**config.mk**
```make
export PLATFORM = asap7
export DESIGN_NAME = plab3_mem_blocking_cache_ctrl
export DESIGN_NICKNAME = d
export VERILOG_FILES = /design/src/rtl/plab3_mem_blocking_cache_ctrl.sv
export SDC_FILE = /design/constraint.sdc
export NUM_CORES = 1
export LEC_CHECK = 0
export ABC_AREA = 0
export BUFFER_PORTS_ARGS = -buffer_cell BUFx2_ASAP7_75t_R
export CAP_MARGIN = 40
export CORE_ASPECT_RATIO = 1.75
export CORE_MARGIN = 3
export CORE_UTILIZATION = 50
export CORNER = TC
export DETAILED_ROUTE_END_ITERATION = 7
export GPL_TIMING_DRIVEN = 0
export HOLD_SLACK_MARGIN = 3.0
export PLACE_DENSITY = 0.78
export SYNTH_ARGS = -nofsm -noshare
export SYNTH_HDL_FRONTEND = slang
export SYNTH_SLANG_ARGS = --single-unit
```
**constraint.sdc**
```tcl
# times in ps, capacitances in fF
create_clock -name clk -period 465 [get_ports clk]
set_input_delay 46.5 -clock clk [delete_from_list [all_inputs] [get_ports clk]]
set_output_delay 46.5 -clock clk [all_outputs]
set_load 10 [all_outputs]
```
**src/rtl/plab3_mem_blocking_cache_ctrl.sv**
```systemverilog
// Control FSM for a 16-line direct-mapped, write-back, write-allocate blocking cache.
// Owns the per-line valid/dirty bits and every datapath enable; one request in flight at a time.
module plab3_mem_blocking_cache_ctrl #(
    parameter int p_idx_shamt    = 0,
    parameter int p_opaque_nbits = 8
) (
    input  logic        clk,
    input  logic        reset,

    // Handshakes: a transfer happens on a rising edge where val and rdy are both 1;
    // the sender holds val and its message stable until that edge.
    input  logic        cachereq_val,
    output logic        cachereq_rdy,
    output logic        cacheresp_val,
    input  logic        cacheresp_rdy,
    output logic        memreq_val,
    input  logic        memreq_rdy,
    input  logic        memresp_val,
    output logic        memresp_rdy,

    input  logic [2:0]  cachereq_type,
    input  logic [31:0] cachereq_addr,
    input  logic        tag_match,

    output logic [1:0]  amo_sel,
    output logic        cachereq_en,
    output logic        memresp_en,
    output logic        is_refill,
    output logic        tag_array_wen,
    output logic        tag_array_ren,
    output logic        data_array_wen,
    output logic        data_array_ren,
    output logic [15:0] data_array_wben,
    output logic        read_data_reg_en,
    output logic        read_tag_reg_en,
    output logic [1:0]  read_byte_sel,
    output logic [2:0]  memreq_type,
    output logic [2:0]  cacheresp_type,
    output logic [3:0]  dbg_state
);

    localparam int nblocks = 16;

    typedef enum logic [3:0] {
        IDLE = 4'd0,
        TC   = 4'd1,
        IN   = 4'd2,
        RD   = 4'd3,
        WD   = 4'd4,
        AR   = 4'd5,
        AW   = 4'd6,
        EP   = 4'd7,
        ER   = 4'd8,
        EW   = 4'd9,
        RR   = 4'd10,
        RW   = 4'd11,
        RU   = 4'd12,
        WT   = 4'd13
    } state_t;

    state_t             state;
    state_t             state_next;
    state_t             hit_dispatch;
    logic [nblocks-1:0] valid;
    logic [nblocks-1:0] dirty;
    logic [3:0]         idx;
    logic               hit;
    logic [15:0]        word_wben;
    logic [2:0]         amo_code;
    logic               unused_bits;

    assign idx         = cachereq_addr[4+p_idx_shamt +: 4];
    assign hit         = tag_match & valid[idx];
    assign word_wben   = 16'h000F << {cachereq_addr[3:2], 2'b00};
    assign amo_code    = cachereq_type - 3'd2;
    assign dbg_state   = state;
    assign unused_bits = ^{cachereq_addr, p_opaque_nbits[0]};

    // Where a request goes once its line is known to be present (hit or just refilled).
    always_comb begin
        case (cachereq_type)
            3'd0:             hit_dispatch = RD;
            3'd1:             hit_dispatch = WD;
            3'd3, 3'd4, 3'd5: hit_dispatch = AR;
            default:          hit_dispatch = RD;
        endcase
    end

    always_ff @(posedge clk or negedge reset) begin
        if (!reset) begin
            state <= IDLE;
        end else begin
            state <= state_next;
        end
    end

    always_ff @(posedge clk or negedge reset) begin
        if (!reset) begin
            valid <= '0;
            dirty <= '0;
        end else begin
            case (state)
                IN, RU: begin
                    valid[idx] <= 1'b1;
                    dirty[idx] <= 1'b0;
                end
                WD, AW:  dirty[idx] <= 1'b1;
                default: ;
            endcase
        end
    end

    always_comb begin
        state_next = state;
        case (state)
            IDLE: if (cachereq_val) state_next = TC;
            TC: begin
                if (cachereq_type == 3'd2)        state_next = IN;
                else if (hit)                     state_next = hit_dispatch;
                else if (valid[idx] && dirty[idx]) state_next = EP;
                else                              state_next = RR;
            end
            IN, RD, WD, AW: state_next = WT;
            AR:             state_next = AW;
            EP:             state_next = ER;
            ER:   if (memreq_rdy)    state_next = EW;
            EW:   if (memresp_val)   state_next = RR;
            RR:   if (memreq_rdy)    state_next = RW;
            RW:   if (memresp_val)   state_next = RU;
            RU:                      state_next = hit_dispatch;
            WT:   if (cacheresp_rdy) state_next = IDLE;
            default:                 state_next = IDLE;
        endcase
    end

    // Moore decode; reset forces every output low, including the IDLE ready.
    always_comb begin
        cachereq_rdy     = 1'b0;
        cacheresp_val    = 1'b0;
        memreq_val       = 1'b0;
        memresp_rdy      = 1'b0;
        amo_sel          = 2'd0;
        cachereq_en      = 1'b0;
        memresp_en       = 1'b0;
        is_refill        = 1'b0;
        tag_array_wen    = 1'b0;
        tag_array_ren    = 1'b0;
        data_array_wen   = 1'b0;
        data_array_ren   = 1'b0;
        data_array_wben  = 16'h0000;
        read_data_reg_en = 1'b0;
        read_tag_reg_en  = 1'b0;
        read_byte_sel    = 2'd0;
        memreq_type      = 3'd0;
        cacheresp_type   = 3'd0;
        if (reset) begin
            read_byte_sel  = cachereq_addr[3:2];
            cacheresp_type = cachereq_type;
            case (state)
                IDLE: begin
                    cachereq_rdy = 1'b1;
                    cachereq_en  = cachereq_val;
                end
                TC: tag_array_ren = 1'b1;
                IN: begin
                    tag_array_wen   = 1'b1;
                    data_array_wen  = 1'b1;
                    data_array_wben = word_wben;
                end
                RD, AR: begin
                    data_array_ren   = 1'b1;
                    read_data_reg_en = 1'b1;
                end
                WD: begin
                    data_array_wen  = 1'b1;
                    data_array_wben = word_wben;
                end
                // read_data_reg keeps the pre-AMO word, which is what the response returns.
                AW: begin
                    data_array_wen  = 1'b1;
                    data_array_wben = word_wben;
                    amo_sel         = amo_code[1:0];
                end
                EP: begin
                    tag_array_ren    = 1'b1;
                    data_array_ren   = 1'b1;
                    read_tag_reg_en  = 1'b1;
                    read_data_reg_en = 1'b1;
                end
                ER: begin
                    memreq_val  = 1'b1;
                    memreq_type = 3'd1;
                end
                EW: memresp_rdy = 1'b1;
                RR: memreq_val = 1'b1;
                RW: begin
                    memresp_rdy = 1'b1;
                    memresp_en  = memresp_val;
                end
                RU: begin
                    is_refill       = 1'b1;
                    tag_array_wen   = 1'b1;
                    data_array_wen  = 1'b1;
                    data_array_wben = 16'hFFFF;
                end
                WT: cacheresp_val = 1'b1;
                default: ;
            endcase
        end
    end

endmodule

```
**asap7_excerpts/config.mk**
```make
# Some lines of asap7/config.mk
# A value set with ?= is a default, which the design's own settings replace.
export DONT_USE_CELLS          = *x1p*_ASAP7* *xp*_ASAP7*
export DONT_USE_CELLS          += SDF* ICG*
export IO_PLACER_H             ?= M4
export IO_PLACER_V             ?= M5
export MIN_ROUTING_LAYER       ?= M2
export MIN_CLK_ROUTING_LAYER   ?= M4
export MAX_ROUTING_LAYER       ?= M7
```
**asap7_excerpts/tech.lef**
```lef
# Some lines of asap7/lef/asap7_tech_1x_201209.lef
LAYER M2
  TYPE ROUTING ;
  DIRECTION HORIZONTAL ;
  WIDTH 0.018 ;
  PITCH 0.045 0.036 ;
END M2
LAYER M3
  TYPE ROUTING ;
  DIRECTION VERTICAL ;
  PITCH 0.036 ;
  WIDTH 0.018 ;
END M3
LAYER M4
  TYPE ROUTING ;
  DIRECTION HORIZONTAL ;
  PITCH 0.048 ;
  WIDTH 0.024 ;
END M4
LAYER M5
  TYPE ROUTING ;
  DIRECTION VERTICAL ;
  PITCH 0.048 ;
  WIDTH 0.024 ;
END M5
LAYER M6
  TYPE ROUTING ;
  DIRECTION HORIZONTAL ;
  PITCH 0.064 ;
  WIDTH 0.032 ;
END M6
LAYER M7
  TYPE ROUTING ;
  DIRECTION VERTICAL ;
  PITCH 0.064 ;
  WIDTH 0.032 ;
  TYPE ROUTING ;
  DIRECTION VERTICAL ;
END M7
# Some lines of asap7/lef/asap7sc7p5t_28_R_1x_220121a.lef
SITE asap7sc7p5t
  CLASS CORE ;
  SIZE 0.054 BY 0.270 ;
END asap7sc7p5t
```
**asap7_excerpts/setRC.tcl**
```tcl
# Some lines of asap7/setRC.tcl
# kohm/um and fF/um, for estimates until the routed wires are extracted.
set_layer_rc -layer M2 -resistance 4.62311E-02 -capacitance 1.84542E-01
set_layer_rc -layer M3 -resistance 3.63251E-02 -capacitance 1.53955E-01
set_layer_rc -layer M4 -resistance 2.03083E-02 -capacitance 1.89434E-01
set_layer_rc -layer M5 -resistance 1.93005E-02 -capacitance 1.71593E-01
set_layer_rc -layer M6 -resistance 1.18619E-02 -capacitance 1.76146E-01
set_layer_rc -layer M7 -resistance 1.25311E-02 -capacitance 1.47030E-01
set_wire_rc -signal -resistance 3.23151E-02 -capacitance 1.73323E-01
set_wire_rc -clock -resistance 5.13971E-02 -capacitance 1.44549E-01
```
**asap7_excerpts/cells.lib**
```liberty
/* An excerpt, not the whole library; the values are those that the flow read. It holds, for a
   selection of cell families, the type with the most instances after synthesis of the first run.
   Some cells of the worst setup path after layout of the first run are included. Delay tables are
   given for some arcs of that path. Where several tables fit an arc's edges, the slowest sets its
   delay; tables that set no delay on this path are left out. Further tables are examples, with
   their first few index points only. All files have the units and conditions of the first.
   Everything else is left out. */
/* asap7/lib/NLDM/asap7sc7p5t_INVBUF_RVT_TT_nldm_220122.lib.gz */
library (asap7sc7p5t_INVBUF_RVT_TT_nldm_211120) {
  delay_model : table_lookup;
  capacitive_load_unit (1,ff);
  leakage_power_unit : "1pW";
  time_unit : "1ps";
  voltage_unit : "1V";
  input_threshold_pct_fall : 50;
  input_threshold_pct_rise : 50;
  nom_temperature : 25;
  nom_voltage : 0.7;
  output_threshold_pct_fall : 50;
  output_threshold_pct_rise : 50;
  slew_lower_threshold_pct_fall : 10;
  slew_lower_threshold_pct_rise : 10;
  slew_upper_threshold_pct_fall : 90;
  slew_upper_threshold_pct_rise : 90;
  operating_conditions (PVT_0P7V_25C) {
    process : 1;
    temperature : 25;
    voltage : 0.7;
  }
  cell (INVx1_ASAP7_75t_R) {
    area : 0.04374;
    leakage_power () {
      value : 51.1588;
    }
    pin (Y) {
      direction : output;
      function : "!A";
    }
    pin (A) {
      direction : input;
      capacitance : 0.619928;
    }
  }
}
/* asap7/lib/NLDM/asap7sc7p5t_OA_RVT_TT_nldm_211120.lib.gz */
library (asap7sc7p5t_OA_RVT_TT_nldm_211120) {
  lu_table_template (delay_template_7x7_x1) {
    variable_1 : input_net_transition;
    variable_2 : total_output_net_capacitance;
  }
  cell (OA211x2_ASAP7_75t_R) {
    area : 0.11664;
    pin (Y) {
      direction : output;
      function : "(A1 * B * C) + (A2 * B * C)";
      timing () {
        related_pin : "C";
        timing_sense : positive_unate;
        timing_type : combinational;
        when : "(A1 * A2 * B)";
        cell_fall (delay_template_7x7_x1) {
          index_1 ("5, 10, 20, 40, 80, 160, 320");
          index_2 ("1.44, 2.88, 5.76, 11.52, 23.04, 46.08, 92.16");
          values ( \
            "37.0058, 41.0607, 47.5157, 58.1901, 77.7215, 115.512, 190.652", \
            "38.6479, 42.7264, 49.1665, 59.8445, 79.4002, 117.215, 192.336", \
            "42.104, 46.1781, 52.5883, 63.3702, 82.926, 120.724, 195.861", \
            "49.774, 53.8421, 60.2916, 71.0875, 90.6308, 128.458, 203.58", \
            "64.0913, 68.2256, 74.6866, 85.4773, 104.973, 142.811, 217.838", \
            "86.499, 91.0953, 98.195, 109.334, 129.061, 166.855, 241.953", \
            "118.42, 123.889, 131.769, 143.737, 163.894, 201.632, 276.585" \
          );
        }
      }
    }
    pin (A1) {
      direction : input;
      capacitance : 0.488092;
    }
    pin (A2) {
      direction : input;
      capacitance : 0.516908;
    }
    pin (B) {
      direction : input;
      capacitance : 0.393812;
    }
    pin (C) {
      direction : input;
      capacitance : 0.404454;
    }
  }
}
/* asap7/lib/NLDM/asap7sc7p5t_SEQ_RVT_TT_nldm_220123.lib */
library (asap7sc7p5t_SEQ_RVT_TT_nldm_220123) {
  lu_table_template (delay_template_7x7) {
    variable_1 : input_net_transition;
    variable_2 : total_output_net_capacitance;
  }
  power_lut_template (passive_power_template_7x1) {
    variable_1 : input_transition_time;
  }
  cell (DFFASRHQNx1_ASAP7_75t_R) {
    area : 0.37908;
    leakage_power () {
      value : 288.555;
    }
    pin (QN) {
      direction : output;
      function : "IQN";
      timing () {
        related_pin : "CLK";
        timing_sense : non_unate;
        timing_type : rising_edge;
        cell_fall (delay_template_7x7) {
          index_1 ("5, 10, 20, 40, 80, 160, 320");
          index_2 ("0.72, 1.44, 2.88, 5.76, 11.52, 23.04, 46.08");
          values ( \
            "52.3163, 58.133, 67.2161, 80.6453, 102.26, 141.037, 216.121", \
            "54.0278, 59.8579, 68.9454, 82.3745, 103.994, 142.767, 217.848", \
            "57.3852, 63.2169, 72.3062, 85.7377, 107.359, 146.133, 221.215", \
            "63.0432, 68.8819, 77.9739, 91.4094, 113.046, 151.79, 226.828", \
            "71.2421, 77.1001, 86.1947, 99.6339, 121.274, 160.028, 235.072", \
            "82.509, 88.3227, 97.4044, 110.844, 132.466, 171.227, 246.26", \
            "97.6352, 103.419, 112.47, 125.896, 147.549, 186.348, 261.403" \
          );
        }
      }
    }
    pin (CLK) {
      direction : input;
      capacitance : 0.462899;
      internal_power () {
        when : "(!D * !RESETN * !SETN * !QN)";
        rise_power (passive_power_template_7x1) {
          index_1 ("5, 10");
          values ( \
            "0.267014, 0.264108" \
          );
        }
      }
    }
    pin (D) {
      direction : input;
      capacitance : 0.561679;
    }
    pin (RESETN) {
      direction : input;
      capacitance : 0.73979;
    }
    pin (SETN) {
      direction : input;
      capacitance : 1.07945;
    }
    ff (IQN,IQNN) {
      clear : "!SETN";
      clocked_on : "CLK";
      next_state : "!D";
      preset : "!RESETN";
    }
  }
}
/* asap7/lib/NLDM/asap7sc7p5t_SIMPLE_RVT_TT_nldm_211120.lib.gz */
library (asap7sc7p5t_SIMPLE_RVT_TT_nldm_211120) {
  lu_table_template (delay_template_7x7_x1) {
    variable_1 : input_net_transition;
    variable_2 : total_output_net_capacitance;
  }
  power_lut_template (power_template_7x7_x1) {
    variable_1 : input_transition_time;
    variable_2 : total_output_net_capacitance;
  }
  cell (AND2x2_ASAP7_75t_R) {
    area : 0.08748;
    pin (Y) {
      direction : output;
      function : "(A * B)";
      timing () {
        related_pin : "B";
        timing_sense : positive_unate;
        timing_type : combinational;
        cell_fall (delay_template_7x7_x1) {
          index_1 ("5, 10, 20, 40, 80, 160, 320");
          index_2 ("1.44, 2.88, 5.76, 11.52, 23.04, 46.08, 92.16");
          values ( \
            "19.0076, 22.1021, 27.4, 37.0981, 55.9564, 93.4625, 168.359", \
            "20.6979, 23.8095, 29.1045, 38.8141, 57.6798, 95.1968, 170.106", \
            "24.3725, 27.4639, 32.7735, 42.4365, 61.305, 98.8263, 173.737", \
            "30.8326, 34.0313, 39.3245, 49.0644, 67.8802, 105.382, 180.273", \
            "39.9316, 43.3393, 48.9381, 58.8166, 77.7734, 115.191, 190.062", \
            "52.7046, 56.5145, 62.5248, 72.6568, 91.5942, 129.17, 203.843", \
            "70.514, 74.9035, 81.5415, 92.181, 111.274, 148.692, 223.792" \
          );
        }
      }
    }
    pin (A) {
      direction : input;
      capacitance : 0.483326;
    }
    pin (B) {
      direction : input;
      capacitance : 0.526322;
    }
  }
  cell (NAND2x1_ASAP7_75t_R) {
    area : 0.08748;
    leakage_power () {
      value : 91.2355;
    }
    pin (Y) {
      direction : output;
      function : "(!A) + (!B)";
      internal_power () {
        related_pin : "B";
        rise_power (power_template_7x7_x1) {
          index_1 ("5, 10, 20");
          index_2 ("0.72, 1.44");
          values ( \
            "0.193895, 0.201608", \
            "0.186267, 0.19231", \
            "0.178721, 0.183319" \
          );
        }
      }
    }
    pin (A) {
      direction : input;
      capacitance : 0.990183;
    }
    pin (B) {
      direction : input;
      capacitance : 0.990331;
    }
  }
}
```
**Use of the excerpt's cells after synthesis of the first run**

Cells by type:

| library cell | count | total area (um^2) |
|---|---|---|
| INVx1 | 39 | 1.706 |
| DFFASRHQNx1 | 36 | 13.647 |
| NAND2x1 | 34 | 2.974 |
| OA211x2 | 17 | 1.983 |
| AND2x2 | 15 | 1.312 |
| types not in the excerpt (28) | 157 | 15.207 |
| all cells | 298 | 36.829 |

**Cell delays on the worst setup path of the routed design of the first run**

Loads are pin plus wire capacitance. Wire resistance can move a delay away from a plain table lookup.

- Path type: register to output
- Launch clock arrival: 54.6 ps

Arcs:

| library cell | arc | transitions | wire delay to the input (ps) | input transition (ps) | fanout | output load (fF) | cell delay (ps) |
|---|---|---|---|---|---|---|---|
| DFFASRHQNx1 | CLK->QN | rise->fall | 0.0 | 19.6 | 4 | 4.19 | 77.9 |
| BUFx2 | A->Y | fall->fall | 0.5 | 48.9 | 10 | 7.13 | 42.6 |
| OA211x2 | C->Y | fall->fall | 1.3 | 30.9 | 4 | 2.80 | 50.0 |
| AND2x2 | B->Y | fall->fall | 0.4 | 24.4 | 2 | 1.16 | 25.2 |
| AND3x1 | C->Y | fall->fall | 0.1 | 9.5 | 1 | 0.56 | 16.3 |
| OR2x2 | B->Y | fall->fall | 0.0 | 7.2 | 4 | 2.49 | 25.7 |
| BUFx2 | A->Y | fall->fall | 0.2 | 15.0 | 1 | 0.61 | 20.2 |
| BUFx2 | A->Y | fall->fall | 0.0 | 6.9 | 1 | 10.70 | 34.5 |

- Arrival: 351.4 ps
- Required time: 418.5 ps
- Setup slack: 67.1 ps

==> results of run 1 <==
==> worst max-delay path: stages, from the launching register on <==
cell         delay [ps]
DFFASRHQNx1          78
BUFx2                43
OA211x2              50
AND2x2               25
AND3x1               16
OR2x2                26
BUFx2                20
BUFx2                34
==> area by class of cell <==
class / instances / area [um2]
fill: 408 / 25.5
buffer: 31 / 2.48
timing repair buffer: 55 / 4.01
multi-input combinational: 186 / 18.6
sequential: 36 / 13.6
tie: 38 / 1.66
inverter: 43 / 2.03
clock buffer: 7 / 0.787
tap: 82 / 2.39
==> stage by stage <==
step	std cells	hold slack, ps	util (%)	power, mW
final	478	23.1	64.1	0.548
after global routing	478	26.9	64.1	0.565
after CTS	478	25.3	64.1	0.549
after detailed placement	471	55.5	63.0	0.491
after global placement	471	55.5	63.0	0.489
after floorplan	334	25.3	-	0.434
==> final timing paths <==
path	end	from	cells after the start	slack [ps]
worst max-delay path	data_array_wben[5]	dbg_state[3]	7	67
worst min-delay path	dirty[11]	reset	1	23
worst max register to register	dirty[0]	dbg_state[3]	6	169
worst min register to register	valid[13]	valid[13]	1	55
max in group asynchronous	valid[14]	reset	1	401
min in group clk	dbg_state[3]	cachereq_type[1]	4	35
==> cells by family after synthesis <==
logic type	count (synthesis)	synth area share [%]
compound gates	78	24.2
xor+xnor	1	0.435
buf+inv	74	12.2
flops	36	37.1
other cells	2	0.238
simple gates	107	25.8
==> flip-flops by register name (all words and copies together) (netlist names) <==
signal	count
dirty	16
valid	16
dbg_state	4
==> power by group <==
group	switching [mW]	total [mW]	internal (mW)
clock network	0.0282	0.0587	0.0305
registers	0.0195	0.152	0.132
logic	0.214	0.338	0.124
total	0.261	0.548	0.287
==> placed cells by master (no fill, tap or decap), types with 6 or more instances in the layout <==
master        n
AND3x1       20
BUFx2        80
OA211x2      17
DFFASRHQNx1  36
INVx1        39
AND2x2       15
NAND2x1      34
AO32x1       11
OR3x1        11
AO21x1       26
TIEHIx1      36
OAI21x1      10
AND4x1        6
NOR2x1       10
OR2x2         7
==> layer usage <==
layer | wire length, um | share of wire, % | track usage, % | up-vias
M4 | 161 | 17 | 4.35 | 31
M2 | 250 | 26 | 7.74 | 1675
M6 | 0 | 0 | 0 | 0
M1 | - | - | - | 1158
M7 | 0 | 0 | 0 | -
M3 | 528 | 54 | 12.3 | 202
M5 | 35 | 3.6 | 1.89 | 0
==> flow_summary_export.csv, run 1 <==
group,metric,value,unit
status,outcome,"finished, final reports clean",
floorplanning,die_w,12.5,um
synthesis,synth_common_cells,"INVx1 (39), DFFASRHQNx1 (36), NAND2x1 (34), AO21x1 (26), BUFx2 (24)",
setup_path,timing.critical_path.arrival,351,ps
pwr,leakagePower,33.4,nW
detailed_routing,totalWireLength,975,um
cts,clk_latency,55,ps
sta,final-hold-violation-count,0,
synthesis,synth_ff_type,"DFFASRHQNx1",
placement,gp_congestion,0.534,
global_route,grt_overflow,0,
cells_and_area,layout.nets,438,
cells_and_area,area.growth.synth_to_final,23.8,%
floorplanning,die_y,17.4,um
detailed_routing,drc,0,
cts,hold_buffers,0,
synthesis,async_flop_share,100,%
synthesis,synth_area_leaders,"DFFASRHQNx1 (37%), NAND2x1 (8.1%), AO21x1 (6.2%)",
floorplanning,core_area,71.1,um2
setup_path,criticalPathCategory,"register to output port",
sta,rsz0062_at_grt,"false",
sta,min_period,398,ps
sta,slew_headroom,40.7,%
synthesis,synth_top_area_share,37.1,%
synthesis,synth.yosys.seq_area_share,37.1,%
setup_path,critPathRequiredTime,419,ps
synthesis,synth.distinct_cells,33,
detailed_routing,drt-vias-per-instance,6.41,
cells_and_area,drive_above_1_share,35.9,%
synthesis,synth_seq_cells,36,
sta,setup_viol,0,
pwr,ir_worst_vdd,0.00323,V
floorplanning,floorplan.initialDensity,51.8,%
placement,dp_hpwl,792,um
pwr,power.density,12000,nW/um2
global_route,grt_pass1_wl,1.49,mm
sta,tightestPinTransition,190,ps
sta,timing.final.max_slew_violations,0,
job,drv_cap,0,
synthesis,synthCells,298,
setup_path,cp-start-kind,"register",
detailed_routing,wl_per_cell,2.04,um
detailed_routing,postRouteAntennaNets,0,
detailed_routing,drtIter0Drc,62,
global_route,grt_pass1_vias,2961,
cts,cts_tree,"done",
sta,fin_ws,67.1,ps
floorplanning,die_area,217,um2
cells_and_area,layout.cell_area.non_filler,45.6,um2
floorplanning,io_pins,85,
placement,place.port_buffers,55,
cts,cts_resized,0,
cts,cts_htree_levels,2,
sta,setup_tns,0,ps
cts,cts_made_buffers,5,
placement,pre_cts_ws,86.9,ps
cts,cts.sinks,36,
cts,cts.path.max_buffers,2,
sta,fin_crit_sh,85.6,%
global_route,grt_max_degree,45,
synthesis,syn_avg_cell_area,0.124,um2
cts,cts_setup_buffers,0,
synthesis,synth_area,36.8,um2
cts,ctsRootBufferMaster,"BUFx4",
setup_path,end_kind,"output port",
cells_and_area,antennaDiodeCount,0,
setup_path,worstPathMaxFanout,10,
floorplanning,rows,41,
detailed_routing,dr.pass1.iters,2,
cts,clk_pin_slew_worst_paths,21,ps
global_route,track_usage,5.41,%
synthesis,yosysMostFrequentCell,"INVx1",
sta,timing.fmax,2.51,GHz
synthesis,yosysTopAreaCell,"DFFASRHQNx1",
worst_hold_path,min_path_type,"primary input to async pin",
synthesis,ys_warn_count,1,
sta,skew,3.31,ps
placement,placed_cell_area,44.8,um2
detailed_routing,vias,3066,
No activity file was read; power rests on OpenSTA's default activity.
==> inputs of run 2 (changes only) <==
- REMOVE_ABC_BUFFERS: unset -> 1
- SKIP_CTS_REPAIR_TIMING: unset -> 1
- clock period: 465 -> 400 ps (I/O delays scaled with it)
==> run 2 against run 1 <==
Design area decreased by 4.4%; global-route usage decreased by 0.50 points; routed wire length decreased by 8.1%; first-iteration DRC count increased by 26%; via count decreased by 7.6%; non-clock buffer count decreased by 26; hold slack got worse by 1.2 ps; critical path type unchanged; largest power group unchanged; highest routed layer unchanged.
==> flow_summary_export.csv, run 2 (synthesis results as in run 1) <==
group,metric,value,unit
cts,cts_htree_levels,2,
cts,clk_pin_slew_worst_paths,23,ps
cells_and_area,fill_cells,413,
setup_path,criticalPathCategory,"register to output port",
setup_path,path_depth,4,
sta,min_period,382,ps
pwr,p_seq_share,31.0,%
pwr,finalPower,621,uW
setup_path,timing.critical_path.arrival,342,ps
placement,gp_congestion,0.525,
setup_path,path_cells,"AND2x2 > AND3x1 > AO21x1 > BUFx2",
sta,fin_crit_sh,95.6,%
cts,cts.path.max_buffers,2,
cells_and_area,layout_common_cells,"BUFx2 (58), INVx1 (39), DFFASRHQNx1 (36), TIEHIx1 (36), NAND2x1 (34)",
sta,timing.final.max_slew_violations,0,
setup_path,crit_path_end,"data_array_wben[3]",
pwr,net-switching-power,298,uW
cells_and_area,ff_latch_area,13.6,um2
setup_path,rr_endpoint,"dbg_state[2]",
cells_and_area,final_common_cell,"BUFx2",
sta,tightestPinTransition,217,ps
detailed_routing,drc,0,
setup_path,path_delay_family,"flip-flops",
pwr,power.density,14300,nW/um2
setup_path,crit_slowest_cell,"DFFASRHQNx1",
setup_path,end_kind,"output port",
pwr,p_int,324,uW
global_route,grt_pass1_wl,1.33,mm
setup_path,rrSetupSlack,64,ps
detailed_routing,dr.pass1.iters,4,
pwr,switching_share,47.9,%
job,drv_cap,0,
global_route,grt_pass1_vias,2563,
floorplanning,die_y,17.4,um
detailed_routing,vias,2834,
worst_hold_path,min_path_type,"primary input to async pin",
floorplanning,floorplan.initialDensity,51.8,%
global_route,track_usage,4.91,%
cells_and_area,layout.nets,412,
floorplanning,die_area,217,um2
detailed_routing,wl_per_cell,1.98,um
cts,cts_made_buffers,5,
setup_path,rr_startpoint,"dbg_state[0]",
floorplanning,io_pins,85,
placement,dp_hpwl,709,um
cts,cts.sinks,36,
cells_and_area,layout.cell_area.non_filler,43.6,um2
pwr,combPwrFrac,57.9,%
cells_and_area,drive_above_1_share,31.5,%
detailed_routing,totalWireLength,896,um
detailed_routing,drtIter0Drc,78,
cells_and_area,area.growth.synth_to_final,18.3,%
sta,setup_tns,0,ps
sta,skew,3.99,ps
sta,slew_headroom,32.3,%
setup_path,crit_buf_inv,1,
floorplanning,die_w,12.5,um
sta,setup_viol,0,
placement,placed_cell_area,42.4,um2
floorplanning,rows,41,
pwr,ir_worst_vdd,0.00424,V
sta,final-hold-violation-count,0,
placement,placed_cells,441,
setup_path,cp-start-kind,"register",
status,outcome,"finished, final reports clean",
cts,ctsRootBufferMaster,"BUFx4",
cts,cts_tree,"done",
sta,timing.fmax,2.62,GHz
cells_and_area,stdcell_count,453,
pwr,power.share.clock,11.2,%
sta,rsz0062_at_grt,"false",
pwr,leakagePower,30.4,nW
cells_and_area,multi_input_area,18.6,um2
setup_path,crit_start,"dbg_state[0]",
global_route,grt_max_degree,54,
placement,place.port_buffers,56,
detailed_routing,postRouteAntennaNets,0,
cts,clk_latency,56,ps
setup_path,worst_r2r_path_depth,6,
floorplanning,core_area,71.1,um2
global_route,grt_overflow,0,
detailed_routing,drt-vias-per-instance,6.26,
setup_path,crit_path_max_incr_delay,120,ps
setup_path,worstPathMaxFanout,18,
setup_path,critPathRequiredTime,360,ps
cells_and_area,antennaDiodeCount,0,
==> run 2: cell count changes in the layout (fill, tap and decap cells not counted), sizes merged <==
cell and delta:
BUF -25
==> run 2: worst min path at each step <==
| stage | endpoint | from | slack, ps |
|---|---|---|---|
| detailed placement | valid[9] | valid[9] | 55 |
| floorplan | dbg_state[0] | reset | 19 |
| CTS | valid[10] | reset | 23 |
| global route | dirty[5] | cachereq_addr[6] | 23 |
| global placement | valid[12] | valid[12] | 55 |
| finish | valid[6] | reset | 22 |
==> run 2: layout make-up <==
cell class / instances / area share, %
Multi-Input combinational cell: 186 / 42.7
Sequential cell: 36 / 31.3
Timing Repair Buffer: 60 / 10.2
Tap cell: 82 / 5.49
Inverter: 43 / 4.65
Tie cell: 38 / 3.81
Clock buffer: 8 / 1.91
==> run 2: routing by layer <==
layer / up-vias / routed length [um] / global-route usage (%)
M7: - / 0 / 0
M6: 0 / 0 / 0
M5: 0 / 18 / 1.54
M4: 17 / 204 / 5.64
M3: 186 / 436 / 9.74
M2: 1524 / 236 / 7.42
M1: 1107 / - / -
==> run 2: stage by stage <==
| step | hold slack (ps) | worst slack [ps] | utilization (%) |
|---|---|---|---|
| finish | 21.9 | 17.8 | 61.3 |
| global route | 22.7 | 6.64 | 61.3 |
| CTS | 23.1 | -0.978 | 60.8 |
| detailed placement | 55.2 | 35.3 | 59.6 |
| global placement | 55.4 | 38.9 | 59.6 |
| floorplan | 18.8 | -47.9 | - |
==> run 2: worst reg2reg max path: cells and delay by family, from the launching register on <==
| family | cells | stage delay [ps] |
|---|---|---|
| DFF | 1 | 120 |
| AOI/OAI and AO/OA | 4 | 113 |
| and+or+nand+nor | 2 | 89 |
==> run 2: power groups by stage <==
stage	registers, mW	logic [mW]	clock network [mW]
floorplan	0.195	0.284	0
global placement	0.201	0.342	0
detailed placement	0.201	0.344	0
CTS	0.198	0.345	0.0701
global route	0.195	0.374	0.0735
finish	0.192	0.359	0.0694
==> inputs of run 3 (changes only) <==
- CORE_UTILIZATION: 50 -> 45
- CTS_CLUSTER_DIAMETER: unset -> 30
- PLACE_DENSITY: 0.78 -> 0.72
- RECOVER_POWER: unset -> 100
==> run 3 against run 2 <==
Sequential power about the same; clock skew decreased by 0.54 ps; clock power decreased by 2%; highest routed layer unchanged.
==> flow_summary_export.csv, run 3 (synthesis results as in run 1) <==
group,metric,value,unit
status,outcome,"finished, final reports clean",
sta,min_period,386,ps
cts,cts.sinks,36,
cts,cts_made_buffers,5,
placement,dp_hpwl,723,um
cts,cts.path.max_buffers,2,
cells_and_area,layout_common_cells,"BUFx2 (57), INVx1 (41), DFFASRHQNx1 (36), TIEHIx1 (36), NAND2x1 (34)",
placement,gp_congestion,0.534,
detailed_routing,vias,2806,
cts,ctsRootBufferMaster,"BUFx4",
cts,clk_pin_slew_worst_paths,21,ps
global_route,use_m4,4.71,%
placement,place.port_buffers,56,
sta,fin_hold_ws,21.8,ps
worst_hold_path,min_path_type,"primary input to async pin",
sta,timing.final.max_slew_violations,0,
global_route,grt_pass1_vias,2710,
floorplanning,rows,43,
global_route,track_usage,4.77,%
detailed_routing,drc,0,
sta,fin_crit_sh,96.6,%
sta,final-hold-violation-count,0,
detailed_routing,dr.pass1.iters,4,
pwr,leakagePower,30.2,nW
sta,rsz0062_at_grt,"false",
sta,slew_headroom,31.3,%
setup_path,worstPathMaxFanout,10,
detailed_routing,wl_per_cell,2.01,um
sta,timing.fmax,2.59,GHz
pwr,finalPower,616,uW
floorplanning,die_w,12.8,um
cts,cts_htree_levels,2,
global_route,grt_overflow,0,
setup_path,cp-start-kind,"register",
floorplanning,die_y,18.0,um
detailed_routing,drt-vias-per-instance,6.17,
cells_and_area,area.growth.synth_to_final,18.2,%
detailed_routing,postRouteAntennaNets,0,
setup_path,timing.critical_path.arrival,346,ps
sta,tightestPinTransition,220,ps
cells_and_area,fill_cells,463,
global_route,grt_pass1_wl,1.41,mm
cells_and_area,final_common_cell,"BUFx2",
detailed_routing,totalWireLength,915,um
cts,cts_tree,"done",
global_route,m3_usage,9.78,%
global_route,m2_usage,7.19,%
cts,clk_latency,56,ps
cells_and_area,antennaDiodeCount,0,
pwr,ir_worst_vdd,0.00438,V
floorplanning,io_pins,85,
sta,setup_viol,0,
pwr,power.density,14200,nW/um2
setup_path,critPathRequiredTime,360,ps
global_route,grt_max_degree,54,
global_route,top_usage_layer,"M3",
floorplanning,die_area,231,um2
floorplanning,floorplan.initialDensity,46.6,%
setup_path,end_kind,"output port",
job,drv_cap,0,
floorplanning,core_area,79.0,um2
cells_and_area,layout.nets,411,
sta,skew,3.45,ps
setup_path,criticalPathCategory,"register to output port",
detailed_routing,drtIter0Drc,96,
cells_and_area,drive_above_1_share,30.6,%
==> run 3: cell types whose count changed in the layout (fill, tap and decap cells not counted) <==
cell and change:
BUFx2 -1, INVx1 +2, BUFx8 -1, BUFx3 -1, BUFx10 +1, INVx2 -2
==> run 3: routing by layer <==
layer  vias up  wire length [um]
M1        1104                 -
M2        1552               252
M3         127               457
M4          23               168
M5           0                35
M6           0                 0
M7           -                 0
==> run 3: path summary, 6_finish.rpt <==
path / from / end / slack (ps) / cells after the start
worst max-delay path: dbg_state[2] / data_array_wben[14] / 14 / 7
worst min-delay path: reset / dirty[10] / 22 / 1
worst max register to register: dbg_state[3] / dirty[0] / 45 / 6
worst min register to register: valid[13] / valid[13] / 55 / 1
max in group asynchronous: reset / dirty[9] / 331 / 1
min in group clk: cachereq_addr[6] / dirty[14] / 25 / 2
==> run 3: final cells by class <==
cell class | count | area, um2 | area share [%]
Tie cell | 38 | 1.66 | 3.82
Sequential cell | 36 | 13.6 | 31.3
Inverter | 43 | 2.00 | 4.59
Multi-Input combinational cell | 186 | 18.6 | 42.7
Tap cell | 86 | 2.51 | 5.76
Clock buffer | 7 | 0.787 | 1.81
Timing Repair Buffer | 59 | 4.34 | 9.98
==> run 3: through the flow <==
step           utilization (%)  std cells  TNS [ps]  instance area (um2)  setup slack (ps)
3_5_place_dp              53.8        445         0                 42.5              31.5
5_1_grt                   55.1        455         0                 43.5              2.81
3_3_place_gp              53.8        445         0                 42.5              38.1
2_1_floorplan                -        303      -383                 35.9             -47.9
4_1_cts                   54.8        452     -13.3                 43.3             -2.56
6_report                  55.1        455         0                 43.5              13.7
==> run 3: power by group <==
| group | leakage [nW] | internal (mW) | switching (mW) | total (mW) |
|---|---|---|---|---|
| Clock | 0.972 | 0.0355 | 0.0328 | 0.0683 |
| Combinational | 22.7 | 0.132 | 0.224 | 0.356 |
| Sequential | 6.56 | 0.154 | 0.0381 | 0.192 |
==> run 3: worst max-delay path, cell delays in order, from the launching register on <==
cell	delay (ps)
DFFASRHQNx1	58
BUFx3	28
INVx1	40
OA211x2	48
AND2x2	25
AND3x1	25
OR2x2	23
BUFx2	39
